File: src/rtl/pll_ctrl_pkg.sv
// Shared types and default timing for the PLL reset controller.
// State encoding, output bundle and default cycle counts live here.
package pll_ctrl_pkg;

  typedef enum logic [2:0] {
    ST_HOLD      = 3'd0,
    ST_WAIT_LOCK = 3'd1,
    ST_STABLE    = 3'd2,
    ST_RUN       = 3'd3,
    ST_FAIL      = 3'd4
  } pll_state_e;

  localparam int DEF_HOLD_CYCLES    = 16;
  localparam int DEF_STABLE_CYCLES  = 256;
  localparam int DEF_TIMEOUT_CYCLES = 4096;
  localparam int DEF_MAX_RETRIES    = 3;
  localparam int RETRY_W            = 3;

  typedef struct packed {
    logic pll_resetb;
    logic pll_bypass;
    logic sys_resetn;
    logic locked;
    logic fail;
  } pll_outs_t;

  // Output levels for a given state; bypass_en selects the reference-clock fallback in FAIL.
  function automatic pll_outs_t state_outs(input pll_state_e s, input logic bypass_en);
    pll_outs_t o;
    o = '0;
    case (s)
      ST_HOLD: begin
        o.pll_resetb = 1'b0;
      end
      ST_WAIT_LOCK, ST_STABLE: begin
        o.pll_resetb = 1'b1;
      end
      ST_RUN: begin
        o.pll_resetb = 1'b1;
        o.sys_resetn = 1'b1;
        o.locked     = 1'b1;
      end
      ST_FAIL: begin
        o.pll_resetb = 1'b0;
        o.fail       = 1'b1;
        o.pll_bypass = bypass_en;
        o.sys_resetn = bypass_en;
      end
      default: begin
        o = '0;
      end
    endcase
    return o;
  endfunction

endpackage

File: src/rtl/pll_reset_ctrl_sync_2ff.sv
// Two-flop synchronizer bringing the raw PLL lock into the reference clock domain.
module sync_2ff (
  input  logic clk,
  input  logic rst_n,
  input  logic d,
  output logic q
);

  logic meta;

  always_ff @(posedge clk or negedge rst_n) begin
    if (!rst_n) begin
      meta <= 1'b0;
      q    <= 1'b0;
    end else begin
      meta <= d;
      q    <= meta;
    end
  end

endmodule

File: src/rtl/pll_reset_ctrl.sv
// PLL reset sequencer: hold, wait for lock, qualify lock, run, give up after retries.
// Optional macro PLL_BYPASS_FALLBACK_EN runs downstream logic on the reference clock in FAIL.
module pll_reset_ctrl
  import pll_ctrl_pkg::*;
#(
  parameter int HOLD_CYCLES    = DEF_HOLD_CYCLES,
  parameter int STABLE_CYCLES  = DEF_STABLE_CYCLES,
  parameter int TIMEOUT_CYCLES = DEF_TIMEOUT_CYCLES,
  parameter int MAX_RETRIES    = DEF_MAX_RETRIES
) (
  input  logic               REFERENCECLK,
  input  logic               RESET,
  input  logic               PLL_LOCK,
  input  logic               RESTART,
  output logic               PLL_RESETB,
  output logic               PLL_BYPASS,
  output logic               SYS_RESETN,
  output logic               LOCKED,
  output logic               FAIL,
  output logic [RETRY_W-1:0] RETRY_CNT,
  output pll_state_e         STATE_DBG
);

`ifdef PLL_BYPASS_FALLBACK_EN
  localparam logic BYPASS_EN = 1'b1;
`else
  localparam logic BYPASS_EN = 1'b0;
`endif

  localparam int HW = $clog2(HOLD_CYCLES);
  localparam int SW = $clog2(STABLE_CYCLES);
  localparam int TW = $clog2(TIMEOUT_CYCLES);

  localparam logic [HW-1:0]      HOLD_LAST   = HW'(HOLD_CYCLES - 1);
  localparam logic [SW-1:0]      STABLE_LAST = SW'(STABLE_CYCLES - 1);
  localparam logic [SW-1:0]      STABLE_ONE  = SW'(1);
  localparam logic [TW-1:0]      TO_LAST     = TW'(TIMEOUT_CYCLES - 1);
  localparam logic [RETRY_W-1:0] RETRY_MAX   = RETRY_W'(MAX_RETRIES);
  localparam logic [RETRY_W-1:0] RETRY_SAT   = {RETRY_W{1'b1}};

  logic                lock_s;
  pll_state_e          state;
  pll_outs_t           outs;
  logic [HW-1:0]       hold_cnt;
  logic [SW-1:0]       stable_cnt;
  logic [TW-1:0]       to_cnt;
  logic [RETRY_W-1:0]  retry;
  logic [RETRY_W-1:0]  retry_inc;

  sync_2ff u_sync (
    .clk   (REFERENCECLK),
    .rst_n (RESET),
    .d     (PLL_LOCK),
    .q     (lock_s)
  );

  assign retry_inc = (retry == RETRY_SAT) ? retry : retry + 1'b1;

  // RESTART is a one-cycle request sampled on the clock edge; it has no
  // acknowledge and overrides every other transition in the cycle it is seen.
  // Outputs are loaded together with the state so they never decode glitches.
  always_ff @(posedge REFERENCECLK or negedge RESET) begin
    if (!RESET) begin
      state      <= ST_HOLD;
      outs       <= '0;
      hold_cnt   <= '0;
      stable_cnt <= '0;
      to_cnt     <= '0;
      retry      <= '0;
    end else if (RESTART) begin
      state      <= ST_HOLD;
      outs       <= state_outs(ST_HOLD, BYPASS_EN);
      hold_cnt   <= '0;
      stable_cnt <= '0;
      to_cnt     <= '0;
      retry      <= '0;
    end else begin
      case (state)
        ST_HOLD: begin
          if (hold_cnt == HOLD_LAST) begin
            state    <= ST_WAIT_LOCK;
            outs     <= state_outs(ST_WAIT_LOCK, BYPASS_EN);
            hold_cnt <= '0;
            to_cnt   <= '0;
          end else begin
            hold_cnt <= hold_cnt + 1'b1;
          end
        end

        ST_WAIT_LOCK: begin
          if (lock_s) begin
            // The lock sample seen here is the first of the qualifying run.
            state      <= ST_STABLE;
            outs       <= state_outs(ST_STABLE, BYPASS_EN);
            stable_cnt <= STABLE_ONE;
          end else if (to_cnt == TO_LAST) begin
            to_cnt <= '0;
            retry  <= retry_inc;
            if (retry_inc == RETRY_MAX) begin
              state <= ST_FAIL;
              outs  <= state_outs(ST_FAIL, BYPASS_EN);
            end else begin
              state <= ST_HOLD;
              outs  <= state_outs(ST_HOLD, BYPASS_EN);
            end
          end else begin
            to_cnt <= to_cnt + 1'b1;
          end
        end

        ST_STABLE: begin
          if (!lock_s) begin
            // Timeout budget of this attempt keeps what was already spent.
            state      <= ST_WAIT_LOCK;
            outs       <= state_outs(ST_WAIT_LOCK, BYPASS_EN);
            stable_cnt <= '0;
          end else if (stable_cnt == STABLE_LAST) begin
            state      <= ST_RUN;
            outs       <= state_outs(ST_RUN, BYPASS_EN);
            stable_cnt <= '0;
            retry      <= '0;
          end else begin
            stable_cnt <= stable_cnt + 1'b1;
          end
        end

        ST_RUN: begin
          if (!lock_s) begin
            state    <= ST_HOLD;
            outs     <= state_outs(ST_HOLD, BYPASS_EN);
            hold_cnt <= '0;
          end
        end

        ST_FAIL: begin
          state <= ST_FAIL;
          outs  <= state_outs(ST_FAIL, BYPASS_EN);
        end

        default: begin
          state      <= ST_HOLD;
          outs       <= state_outs(ST_HOLD, BYPASS_EN);
          hold_cnt   <= '0;
          stable_cnt <= '0;
          to_cnt     <= '0;
        end
      endcase
    end
  end

  assign PLL_RESETB = outs.pll_resetb;
  assign PLL_BYPASS = outs.pll_bypass;
  assign SYS_RESETN = outs.sys_resetn;
  assign LOCKED     = outs.locked;
  assign FAIL       = outs.fail;
  assign RETRY_CNT  = retry;
  assign STATE_DBG  = state;

endmodule

File: config.mk
export PLATFORM = ihp-sg13g2
export DESIGN_NAME = pll_reset_ctrl
export DESIGN_NICKNAME = d
export VERILOG_FILES = /design/src/rtl/pll_ctrl_pkg.sv /design/src/rtl/pll_reset_ctrl_sync_2ff.sv /design/src/rtl/pll_reset_ctrl.sv
export SDC_FILE = /design/constraint.sdc
export NUM_CORES = 1
export LEC_CHECK = 0
export ABC_CLOCK_PERIOD_IN_PS = 1400
export BUFFER_PORTS_ARGS = -buffer_cell sg13g2_buf_4
export CORE_ASPECT_RATIO = 0.8
export CORE_MARGIN = 30
export CORE_UTILIZATION = 50
export CTS_CLUSTER_DIAMETER = 50
export DETAILED_ROUTE_END_ITERATION = 8
export PLACE_DENSITY = 0.69
export SYNTH_ARGS = -nofsm -noshare
export SYNTH_HDL_FRONTEND = slang
export SYNTH_HIERARCHICAL = 1
export SYNTH_SLANG_ARGS = --single-unit
File: constraint.sdc
create_clock -name REFERENCECLK -period 1.4 [get_ports REFERENCECLK]
set_clock_uncertainty 0.15 [all_clocks]
set_input_delay 0.07 -clock REFERENCECLK [delete_from_list [all_inputs] [get_ports REFERENCECLK]]
set_output_delay 0.07 -clock REFERENCECLK [all_outputs]
set_load 0.02 [all_outputs]
[After elaboration in Yosys (flattened, before gate mapping)]
Index checks and enable logic that the tools add are counted.
Cells by class
  $add $sub $neg: 4
  reduce and logical (&&, ||, !) cells: 10
  equal/unequal tests: 21
  mux-type cells: 39
Operators with widths (count)
  $mux W12: 4
  $mux W3: 14
  $pmux W12 S3: 1
  $mux W5: 7
  $mux W8: 4
  $pmux W5 S5: 1
  $pmux W8 S3: 1
  $ne A3 B3 Y1 const B: 5
  $pmux W3 S5: 1
  $add A12 B1 Y12 const B: 1
  $eq A12 B12 Y1 const B: 1
  $mux W4: 3
  $pmux W4 S3: 1
  $eq A3 B2 Y1 const B: 3
  $reduce_or A3 Y1: 3
  $add A8 B1 Y8 const B: 1
  $eq A8 B8 Y1 const B: 1
  $eq A3 B3 Y1 const B: 2
  $ne A2 B1 Y1 const B: 3
  $ne A3 B2 Y1 const B: 2
  $pmux W3 S2: 1
  $reduce_and A5 Y1: 1
  $add A4 B1 Y4 const B: 1
  $eq A4 B4 Y1 const B: 1
  10 further kinds: 11
Word-level totals
  flip-flop bits (word level): 37
  bits of input ports: 4
  logic and storage cells: 86
  output and inout bits: 11

[Depth between registers and ports, before layout]
Gate-level depths: netlist of run 1.
  word-level depth: 8
  depth in mapped cells: 7
  mapped depth without buffers: 5

[Cells and area by module]
The synthesis of run 1 kept the hierarchy.
By module, submodules not included
  pll_reset_ctrl: sequential area each 1567.6 µm², instances 1, area each 3400.0 µm², cells an instance 227
  sync_2ff: sequential area each 98.0 µm², instances 1, area each 98.0 µm², cells an instance 2

[Least setup slack after synthesis of run 1]
Ideal clock, no wire load.
  path kind: register -> register
  start: register state[0] (netlist: STATE_DBG[0])
  end: register outs, in the netlist LOCKED
  clock period less this slack: 1297 ps
  arrival time: 1025 ps
  cell stages (with the launch flop): 6
  path slack: 103 ps
  buffers on the path: 0
  library setup time: 122 ps
  required time: 1128 ps
  path through: dfrbpq_1 -> nor3_2 -> nor2b_2 -> a221oi_1 -> o21ai_1 -> mux2_1
On the way
  cells in the longest elaborated chain, start to end: 3
  elaborated cells on any way between the ends: 12
  those cells by class: eq/ne: 8; mux: 2; reduce/logical: 2
RTL lines
  start: declaration: line pll_reset_ctrl.sv:42  | pll_state_e state;
  start signal: assignment: line pll_reset_ctrl.sv:64  | state <= ST_HOLD;
  start signal: assignment: line pll_reset_ctrl.sv:71  | state <= ST_HOLD;
  start signal: assignment: line pll_reset_ctrl.sv:81  | state <= ST_WAIT_LOCK;
  $eq A3 B2 Y1 (tied with other cells): line pll_reset_ctrl.sv:78  | case (state)
  $ne A4 B4 Y1 (no line) (tied with other cells)
  $reduce_and A4 Y1 (no line) / $mux W5 (equally long branches)
  end signal: assignment: line pll_reset_ctrl.sv:72  | outs <= state_outs(ST_HOLD, BYPASS_EN);
  end signal: assignment: line pll_reset_ctrl.sv:82  | outs <= state_outs(ST_WAIT_LOCK, BYPASS_EN);
  end signal: assignment: line pll_reset_ctrl.sv:94  | outs <= state_outs(ST_STABLE, BYPASS_EN);
  end: declaration: line pll_reset_ctrl.sv:43  | pll_outs_t outs;
Parallel ways exist; a longest one is shown, timed or not.
A chain may end at the register's enable or synchronous reset.

[Final worst setup path of run 1]
  start: input port RESTART
  end: register to_cnt[11]
On the way
  cells in the longest elaborated chain, start to end: 2
  elaborated cells on any way between the ends: 5
  those cells by class: eq/ne: 3; mux: 1; reduce/logical: 1
RTL lines
  start: declaration: line pll_reset_ctrl.sv:14  | input logic RESTART,
  $ne A3 B3 Y1 (no line) / $ne A2 B1 Y1 (equally long branches)
  $reduce_and A3 Y1 (no line)
  end signal: assignment: line pll_reset_ctrl.sv:107  | to_cnt <= to_cnt + 1'b1;
  end: declaration: line pll_reset_ctrl.sv:46  | logic [TW-1:0] to_cnt;
Parallel ways exist; a longest one is shown, timed or not.

==> parameters.txt, run 1 <==
Parameter                              Value

Status
  Outcome    complete, no violations

Finish
  Non-Filler Cell Area, Final    4080 um^2
  Antenna Cells    0
  Number of nets in the layout    approximately 280
  Fraction of layout cells with a size suffix above 1    12.4%
  Number of standard cells in the final layout excluding fillers    283
  Area grow syn2layout    16.5%

Yosys
  Ys Warns    4
  Fraction of the yosys area taken by sequential cells    47.6%
  Synth top area share    a little under half
  Post-synth cell types    30
  Syn Nets    233
  Count of state elements after synthesis    34
  Area of the mapped netlist    between 3000 and 4000 um^2
  Most area-consuming cells after synthesis    dfrbpq_1 (48%), o21ai_1 (8.8%), nor2_1 (5.0%)
  Top flip-flop cell by instance count after synthesis    dfrbpq_1
  Synth Area per Inst    15.3 um^2
  Synthesized instance count    229
  Leading area contributor after synthesis    dfrbpq_1
  Leading cell types by count after synthesis    dfrbpq_1 (34), o21ai_1 (34), nor2_1 (24), nand2_1 (16), a21oi_1 (15)

Place
  Cell Area, Placed    ~3800 um^2
  Total instance count after detailed placement    263
  Number of buffers inserted by port buffering    13
  Routability congestion estimate from global placement    0.474
  Final HPWL from detailed placement    around 4.7 mm

Global routing
  First-pass GRT wire length    10.2 mm
  GR Overflow Total    0
  Total GRT Usage    4.36%
  Vias in the first global route    between 1500 and 2000
  Initial antenna violation count    0
  Maximum number of pins on one net before global-route repair    9

Clocking
  Max H-tree Level    3
  Maximum count of clock buffers along a single path    2
  Worst skew pair latency    0.23 ns
  Number of buffers created by CTS    9
  Root Buffer    buf_4
  Post-CTS clock slew at the launch and capture registers of the worst setup and hold paths    0.04 ns
  CTS tree    built
  CTS sink count    34

Route
  Sum of Metal3 wire segment lengths after detailed routing    2.93 mm
  Drt wl/cell    22.0 um
  DRC marker count from the first detailed-route iteration    69
  Routed vias/inst    around 6.1
  Length of routed Metal4 wiring    ~80 um
  Total wire length    6.22 mm
  Detail Route Antenna Nets    0
  Via count    1721
  Number of detailed-route iterations in the first pass    4
  DRC errors left    0
  Wire length on Metal2    3.21 mm

Floorplanning
  Total number of tap cells    0
  Starting density of the core    52.3%
  Die area    roughly 21000 um^2
  Standard-cell rows    19
  Total core area    6690 um^2
  IO Count    15
  Die X    154 um
  Die Height    135 um

Timing
  Setup repair after global routing missed its margin    no
  Final TNS setup    0 ns
  Max-fanout violation count    0
  Period utilisation layout    93.2%
  Achievable frequency    767 MHz
  Pins Over Slew Limit    0
  Count of final setup violators    0
  Number of failing hold endpoints at the final stage    0
  Worst-Margin Slew    0.246 ns
  Relative slew margins    about nine tenths
  Post-layout minimum cycle time    between 1 and 1.5 ns

Power
  Peak supply drop    5.59 mV
  Leakage power total    0.182 uW
  Areal power density over the cells    about 680 nW/um^2

Job
  Max capacitance violation total    0

Worst setup path
  Kind of start point of the critical path    input port
  Biggest fanout along the worst timing path    7
  CP Class    input port to register
  Ordered list of cells on the worst path    dlygate4sd3_1, buf_4, nor2_1, buf_1, and3_1, and2_1, nand2_1, o21ai_1
  Crit-path slowest cell    dlygate4sd3_1
  Worst Path Arrival    1.26 ns
  Top delay family on crit path    buffers and inverters
  Buf+Inv Stages, Crit Path    3
  Worst setup EP type    register
  Critical path's largest stage delay    0.37 ns
  Endpoint required time on the critical path    between 1 and 1.5 ns

Min path
  Class of the tightest hold or removal check    register to register
-- layer usage --
layer   part of all wire (%)  vias to the layer above  track usage (%)
Metal5                     0                        -                0
Metal3                    47                       17             7.06
Metal2                    52                      771             10.8
Metal4                   1.3                        0                0
Metal1                     -                      933                -
-- report_power, final --
group          switching (uW)  internal (uW)
combinational             399            330
sequential               93.7           1480
clock                     236            248
total                     729           2060
-- stage by stage --
step                power (uW)  hold slack, ns  setup slack [ns]  util [%]
floorplan                 2020         -0.0478             0.103         -
global placement          2280          0.0127            0.0376      56.9
detailed placement        2290          0.0128            0.0286      56.9
CTS                       2780          0.0471           0.00614      60.1
global route              2930          0.0537          0.000252      61.0
finish                    2790          0.0456            0.0955      61.0
-- registers in the layout, indices dropped and copies added, names as in the netlist --
name and flops:
to_cnt 12, PLL_RESETB 1, stable_cnt 8, LOCKED 1
RETRY_CNT 3, STATE_DBG 2, hold_cnt 4, u_sync/meta 1
u_sync/q 1, FAIL 1
-- cell type report --
| type | instances | area [um^2] |
|---|---|---|
| clock buffer | 9 | 131 |
| clock inverter | 6 | 32.7 |
| fill | 361 | 2610 |
| inverter | 11 | 59.9 |
| multi-input combinational | 169 | 1660 |
| sequential | 34 | 1670 |
| tie | 1 | 7.26 |
| timing repair buffer | 53 | 521 |
-- repair_timing --
item                                    in CTS  in global routing
hold buffers                                 3                  0
setup buffers                                0                  2
gates resized for setup                      0                  8
endpoints found under the setup margin       0                 19
hold endpoints to repair                     4                  0
-- placed cells by master (no fill, tap or decap), types with 2 or more instances in the layout --
cell type,n
o21ai_1,34
dfrbpq_1,32
buf_1,32
nor2_1,23
buf_4,23
inv_1,17
nand2_1,16
a21oi_1,15
nand3_1,11
nor3_1,9
a21o_1,9
and2_1,8
nand2b_1,6
and3_1,5
a22oi_1,5
nand4_1,4
mux2_1,4
buf_2,4
nor2b_1,3
nor4_2,3
nor4_1,3
xnor2_1,3
dlygate4sd3_1,3
dfrbpq_2,2
a221oi_1,2
-- path summary, 6_finish.rpt --
kind | endpoint | cells past startpoint | slack (ns) | startpoint
min in group asynchronous | RETRY_CNT[1]$_DFFE_PN0P_ | 2 | 0.27 | RESET
max reg2reg | RETRY_CNT[0]$_DFFE_PN0P_ | 5 | 0.11 | FAIL$_DFFE_PN0P_
max in group asynchronous | hold_cnt[2]$_DFFE_PN0P_ | 3 | 0.52 | RESET
min reg2reg | u_sync/q$_DFF_PN0_ | 0 | 0.05 | u_sync/meta$_DFF_PN0_
min | u_sync/q$_DFF_PN0_ | 0 | 0.05 | u_sync/meta$_DFF_PN0_
max | to_cnt[11]$_DFFE_PN0P_ | 8 | 0.1 | RESTART
-- cells by family (layout without fill, tap and decap cells) --
family	Yosys count	in the layout	share of synthesized area, %
other cells	1	1	0.207
xor+xnor	3	3	1.24
compound gates	65	65	18.4
mux	4	4	2.07
buf+inv	25	79	5.55
simple gates	97	97	24.9
flops	34	34	47.6
Power figures use the tool's default switching activity.
==> run 2, diff against run 1 <==
--- a/config.mk
+++ b/config.mk
@@ -5,7 +5,7 @@
 export SDC_FILE = /design/constraint.sdc
 export NUM_CORES = 1
 export LEC_CHECK = 0
-export ABC_CLOCK_PERIOD_IN_PS = 1400
+export ABC_CLOCK_PERIOD_IN_PS = 1650
 export BUFFER_PORTS_ARGS = -buffer_cell sg13g2_buf_4
 export CORE_ASPECT_RATIO = 0.8
 export CORE_MARGIN = 30
==> constraint.sdc (replaced) <==
create_clock -name REFERENCECLK -period 1.65 [get_ports REFERENCECLK]
set_clock_uncertainty 0.15 [all_clocks]
set_input_delay 0.0825 -clock REFERENCECLK [delete_from_list [all_inputs] [get_ports REFERENCECLK]]
set_output_delay 0.0825 -clock REFERENCECLK [all_outputs]
set_load 0.02 [all_outputs]
==> parameters.txt, run 2 (synthesized netlist as in run 1, its figures left out) <==
Parameter                              Value

Status
  Outcome    complete, no violations

Timing
  Number of failing hold endpoints at the final stage    0 (unchanged)
  Max-fanout violation count    0 (unchanged)
  Achievable frequency    661 MHz
  Period utilisation layout    approximately 92%
  Post-layout minimum cycle time    1.51 ns
  Hold Worst Slack    0.0414 ns (-0.00420 ns)
  Relative slew margins    85.2% (-5.0 points)
  Setup repair after global routing missed its margin    no
  Count of final setup violators    0 (unchanged)
  Final TNS setup    0 ns (unchanged)
  Worst-Margin Slew    0.371 ns (+0.125 ns)
  Pins Over Slew Limit    0 (unchanged)

Place
  Routability congestion estimate from global placement    0.473 (-0.13%)
  Final HPWL from detailed placement    4.33 mm (-8.7%)
  Total instance count after detailed placement    247 (-6.1%)
  Number of buffers inserted by port buffering    13 (unchanged)

Finish
  Register bank with the most flops    to_cnt
  Final core area utilization    58.4% (-2.6 points)
  Largest registers    to_cnt (12), stable_cnt (8), hold_cnt (4)
  Area grow syn2layout    11.6%
  Number of standard cells in the final layout excluding fillers    265 (-6.4%)
  Fraction of layout cells with a size suffix above 1    9.81% (-2.6 points)
  Number of flip-flops in the largest register    12 (unchanged)
  Antenna Cells    0 (unchanged)
  Number of nets in the layout    265 (-6.4%)
  Top library cells by usage in the layout, fill and taps aside    dfrbpq_1 (34), o21ai_1 (34), nor2_1 (24)

Power
  Leakage power total    0.189 uW (+3.8%)
  Peak supply drop    6.98 mV (+25%)
  Areal power density over the cells    594 nW/um^2 (-13%)
  Overall power of the completed layout    2320 uW (-17%)

Clocking
  Max H-tree Level    3 (unchanged)
  CTS tree    built
  CTS resizes    0 (unchanged)
  Maximum count of clock buffers along a single path    2 (unchanged)
  Number of buffers created by CTS    9 (unchanged)
  Root Buffer    buf_4
  CTS sink count    34 (unchanged)
  Post-CTS clock slew at the launch and capture registers of the worst setup and hold paths    0.04 ns (about the same)
  Worst skew pair latency    0.23 ns (about the same)

Route
  Drt wl/cell    22.0 um (about the same)
  Detail Route Antenna Nets    0 (unchanged)
  Sum of Metal3 wire segment lengths after detailed routing    2.84 mm (-2.9%)
  Routed vias/inst    6.14 (+1.0%)
  DRC marker count from the first detailed-route iteration    75 (+8.7%)
  Total wire length    5.82 mm (-6.4%)
  DRC errors left    0 (unchanged)
  Via count    1628 (-5.4%)
  Wire length on Metal2    2.95 mm (-8.2%)
  Number of detailed-route iterations in the first pass    3 (-1)
  Length of routed Metal4 wiring    32 um (-60%)

Worst setup path
  Buf+Inv Stages, Crit Path    0 (-3)
  Critical path depth in cells    5 (-3)
  Kind of start point of the critical path    register
  CP Class    register to register
  Critical path's largest stage delay    0.24 ns (-0.13 ns)
  R2R depth    5 (unchanged)
  Flop2flop setup slack    0.14 ns (+0.03 ns)
  Ordered list of cells on the worst path    and3_1, nand4_1, a221oi_1, o21ai_1, nor4_1
  Endpoint required time on the critical path    1.58 ns (+0.22 ns)
  Biggest fanout along the worst timing path    7 (unchanged)
  Worst Path Arrival    1.44 ns (+0.18 ns)
  Worst setup EP type    register
  Crit-path slowest cell    dfrbpq_1
  Top delay family on crit path    simple AND/OR/NAND/NOR gates

Min path
  Class of the tightest hold or removal check    register to register
  Depth of the worst hold-timing path    0 (unchanged)

Global routing
  Total GRT Usage    4.18% (-0.18 points)
  Initial antenna violation count    0 (unchanged)
  First-pass GRT wire length    9.64 mm (-5.2%)
  Maximum number of pins on one net before global-route repair    9 (unchanged)
  Vias in the first global route    1678 (-4.1%)
  GR Overflow Total    0 (unchanged)

Floorplanning
  Starting density of the core    52.3% (unchanged)
  Total core area    6690 um^2 (unchanged)
  Total number of tap cells    0 (unchanged)
  Standard-cell rows    19 (unchanged)
  IO Count    15 (unchanged)
  Die X    154 um (unchanged)
  Die Height    135 um (unchanged)
  Die area    20700 um^2 (unchanged)

Job
  Max capacitance violation total    0 (unchanged)
## run 2: changes by cell type in the layout (fill, tap and decap cells not counted), moves of 2 or more
cell,change
buf_1,-14
buf_2,-3
dfrbpq_1,+2
dfrbpq_2,-2
nor4_1,+2
nor4_2,-2
## run 2: per-layer routing
layer	vias to the layer above	GRT usage (%)	share of wire [%]
Metal5	-	0	0
Metal3	5	7.28	49
Metal2	730	9.72	51
Metal1	893	-	-
Metal4	0	0	0.55
## run 2: cell type report
| cell class | count | area [um^2] |
|---|---|---|
| timing repair buffer | 35 | 377 |
| tie | 1 | 7.26 |
| clock inverter | 6 | 32.7 |
| sequential | 34 | 1670 |
| inverter | 11 | 59.9 |
| fill | 383 | 2780 |
| clock buffer | 9 | 131 |
| multi-input combinational | 169 | 1630 |
## run 2: report_power, final
group	switching (uW)	internal [uW]
Combinational	307	249
Clock	208	210
Sequential	93.6	1250
## run 2: repair_timing
| item | 4_1_cts | 5_1_grt |
|---|---|---|
| hold buffers | 3 | 0 |
| endpoints found under the hold margin | 5 | 0 |
| setup buffers | 0 | 0 |
## run 2: worst paths after layout
| kind | start | to |
|---|---|---|
| setup / recovery | stable_cnt[0]$_DFFE_PN0P_ | FAIL$_DFFE_PN0P_ |
| hold / removal | u_sync/meta$_DFF_PN0_ | u_sync/q$_DFF_PN0_ |
| setup reg to reg | stable_cnt[0]$_DFFE_PN0P_ | FAIL$_DFFE_PN0P_ |
| hold reg to reg | u_sync/meta$_DFF_PN0_ | u_sync/q$_DFF_PN0_ |
| max in group asynchronous | RESET | stable_cnt[5]$_DFFE_PN0P_ |
| min in group asynchronous | RESET | to_cnt[9]$_DFFE_PN0P_ |
## run 2: through the flow
step	setup slack (ns)	cell area, um^2
floorplan	0.353	3500
global placement	0.183	3690
detailed placement	0.117	3690
CTS	0.144	3900
global route	0.0637	3900
finish	0.138	3900
==> run 3, diff against run 2 <==
--- a/config.mk
+++ b/config.mk
@@ -9,10 +9,10 @@
 export BUFFER_PORTS_ARGS = -buffer_cell sg13g2_buf_4
 export CORE_ASPECT_RATIO = 0.8
 export CORE_MARGIN = 30
-export CORE_UTILIZATION = 50
+export CORE_UTILIZATION = 35
 export CTS_CLUSTER_DIAMETER = 50
 export DETAILED_ROUTE_END_ITERATION = 8
-export PLACE_DENSITY = 0.69
+export PLACE_DENSITY = 0.51
 export SYNTH_ARGS = -nofsm -noshare
 export SYNTH_HDL_FRONTEND = slang
 export SYNTH_HIERARCHICAL = 1
==> parameters.txt, run 3 (synthesized netlist as in run 1, its figures left out) <==
Parameter                              Value

Global routing
  Vias in the first global route    1760 (+4.9%)
  GR Overflow Total    0 (unchanged)
  First-pass GRT wire length    10.1 mm (+5.0%)
  Total GRT Usage    3.54% (-0.64 points)
  Initial antenna violation count    0 (unchanged)
  Maximum number of pins on one net before global-route repair    9 (unchanged)

Timing
  Achievable frequency    677 MHz (+2.3%)
  Post-layout minimum cycle time    1.48 ns (-0.0340 ns)
  Final TNS setup    0 ns (unchanged)
  Count of final setup violators    0 (unchanged)
  Period utilisation layout    89.6% (-2.1 points)
  Relative slew margins    86.8% (+1.6 points)
  Worst-Margin Slew    0.330 ns (-0.0406 ns)
  Max-fanout violation count    0 (unchanged)
  Setup repair after global routing missed its margin    no
  Pins Over Slew Limit    0 (unchanged)
  Number of failing hold endpoints at the final stage    0 (unchanged)

Min path
  Depth of the worst hold-timing path    0 (unchanged)
  Startpoint of the worst hold path    u_sync/meta$_DFF_PN0_
  Class of the tightest hold or removal check    register to register
  Worst hold endpoint    u_sync/q$_DFF_PN0_

Floorplanning
  IO Count    15 (unchanged)
  Total number of tap cells    0 (unchanged)
  Starting density of the core    36.1% (-16 points)
  Die Height    149 um (+11%)
  Die X    172 um (+12%)
  Total core area    9680 um^2 (+45%)
  Standard-cell rows    23 (+4)
  Die area    25700 um^2 (+24%)

Status
  Outcome    complete, no violations

Finish
  Fraction of layout cells with a size suffix above 1    9.81% (unchanged)
  Register bank with the most flops    to_cnt
  Largest registers    to_cnt (12), stable_cnt (8), hold_cnt (4)
  Number of nets in the layout    265 (unchanged)
  Number of standard cells in the final layout excluding fillers    265 (unchanged)
  Area grow syn2layout    11.6% (unchanged)
  Number of filler cells placed in the layout    629 (+64%)
  Top library cells by usage in the layout, fill and taps aside    dfrbpq_1 (34), o21ai_1 (34), nor2_1 (24)
  Number of flip-flops in the largest register    12 (unchanged)
  Antenna Cells    0 (unchanged)

Worst setup path
  Endpoint required time on the critical path    1.61 ns (+0.03 ns)
  R2R depth    5 (unchanged)
  Crit Reg-Reg Endpoint    PLL_RESETB$_DFFE_PN0P_
  Flop2flop setup slack    0.17 ns (+0.03 ns)
  Worst Path Arrival    1.44 ns (about the same)
  Kind of start point of the critical path    register
  Worst setup EP type    register
  CP Class    register to register
  Biggest fanout along the worst timing path    8 (+1)
  Reg-to-Reg Start    STATE_DBG[1]$_DFFE_PN0P_

Route
  Wire length on Metal2    3.09 mm (+4.7%)
  Drt wl/cell    23.5 um (+6.9%)
  Routed vias/inst    6.22 (+1.2%)
  Uppermost layer routed    Metal4
  Total wire length    6.23 mm (+6.9%)
  Length of routed Metal4 wiring    9 um (-72%)
  Sum of Metal3 wire segment lengths after detailed routing    3.13 mm (+10%)
  Detail Route Antenna Nets    0 (unchanged)
  Number of detailed-route iterations in the first pass    4 (+1)
  DRC errors left    0 (unchanged)
  DRC marker count from the first detailed-route iteration    70 (-6.7%)
  Via count    1648 (+1.2%)

Power
  Leakage power total    0.372 uW (+96%)
  Areal power density over the cells    597 nW/um^2 (+0.42%)
  Peak supply drop    3.26 mV (-53%)

Clocking
  Number of post-CTS setup repair buffers    0 (unchanged)
  Number of buffers created by CTS    9 (unchanged)
  Worst skew pair latency    0.22 ns (about the same)
  CTS tree    built
  CTS sink count    34 (unchanged)
  Post-CTS clock slew at the launch and capture registers of the worst setup and hold paths    0.04 ns (about the same)
  Max H-tree Level    3 (unchanged)
  Root Buffer    buf_4
  Maximum count of clock buffers along a single path    2 (unchanged)

Place
  Number of buffers inserted by port buffering    13 (unchanged)
  Total instance count after detailed placement    247 (unchanged)
  Final HPWL from detailed placement    4.64 mm (+7.3%)
  Routability congestion estimate from global placement    0.477 (+0.91%)

Job
  Max capacitance violation total    0 (unchanged)
-- run 3: cell counts in the layout (fill, tap and decap cells not counted) --
Identical to the previous run, type by type.
-- run 3: routing by layer --
layer | vias to the layer above | track usage [%]
Metal5 | - | 0
Metal4 | 0 | 0
Metal3 | 8 | 6.75
Metal2 | 744 | 7.45
Metal1 | 896 | -
-- run 3: worst max path at each step --
stage | startpoint | end | slack, ns | cells past startpoint
detailed placement | STATE_DBG[1]$_DFFE_PN0P_ | LOCKED$_DFFE_PN0P_ | 0.20 | 5
CTS | STATE_DBG[1]$_DFFE_PN0P_ | PLL_RESETB$_DFFE_PN0P_ | 0.17 | 5
floorplan | STATE_DBG[0]$_DFFE_PN0P_ | LOCKED$_DFFE_PN0P_ | 0.35 | 5
finish | STATE_DBG[1]$_DFFE_PN0P_ | PLL_RESETB$_DFFE_PN0P_ | 0.17 | 5
global route | STATE_DBG[1]$_DFFE_PN0P_ | PLL_RESETB$_DFFE_PN0P_ | 0.07 | 5
global placement | STATE_DBG[1]$_DFFE_PN0P_ | PLL_RESETB$_DFFE_PN0P_ | 0.21 | 5
-- run 3: layout make-up --
| type | instances | area (um^2) | area share (%) |
|---|---|---|---|
| Timing Repair Buffer | 35 | 377 | 9.67 |
| Clock inverter | 6 | 32.7 | 0.836 |
| Multi-Input combinational cell | 169 | 1630 | 41.8 |
| Clock buffer | 9 | 131 | 3.35 |
| Tie cell | 1 | 7.26 | 0.186 |
| Inverter | 11 | 59.9 | 1.53 |
| Sequential cell | 34 | 1670 | 42.7 |
-- run 3: what timing repair did --
| action | CTS | global route |
|---|---|---|
| hold endpoints to repair | 5 | 0 |
| hold buffers | 3 | 0 |
| resized for setup | 0 | 0 |
-- run 3: stage by stage --
stage / total power (uW) / hold WS [ns] / worst slack (ns) / utilization (%) / area (um^2)
3_5_place_dp: 1920 / 0.0247 / 0.195 / 38.1 / 3690
3_3_place_gp: 1930 / 0.0247 / 0.212 / 38.1 / 3690
2_1_floorplan: 1720 / -0.0353 / 0.353 / - / 3500
5_1_grt: 2450 / 0.0536 / 0.0683 / 40.3 / 3900
6_report: 2330 / 0.0479 / 0.172 / 40.3 / 3900
4_1_cts: 2350 / 0.0487 / 0.172 / 40.3 / 3900
-- run 3: power by group --
part | internal [uW] | switching [uW]
Clock | 211 | 211
Sequential | 1250 | 92.9
Combinational | 250 | 313
Total | 1710 | 617
-- run 3: critical path, stage by stage (launching register included) --
cell and delay, ns:
dfrbpq_1 0.26, buf_2 0.13, nor2_1 0.08, nand3_1 0.18, o21ai_1 0.34, mux2_1 0.23
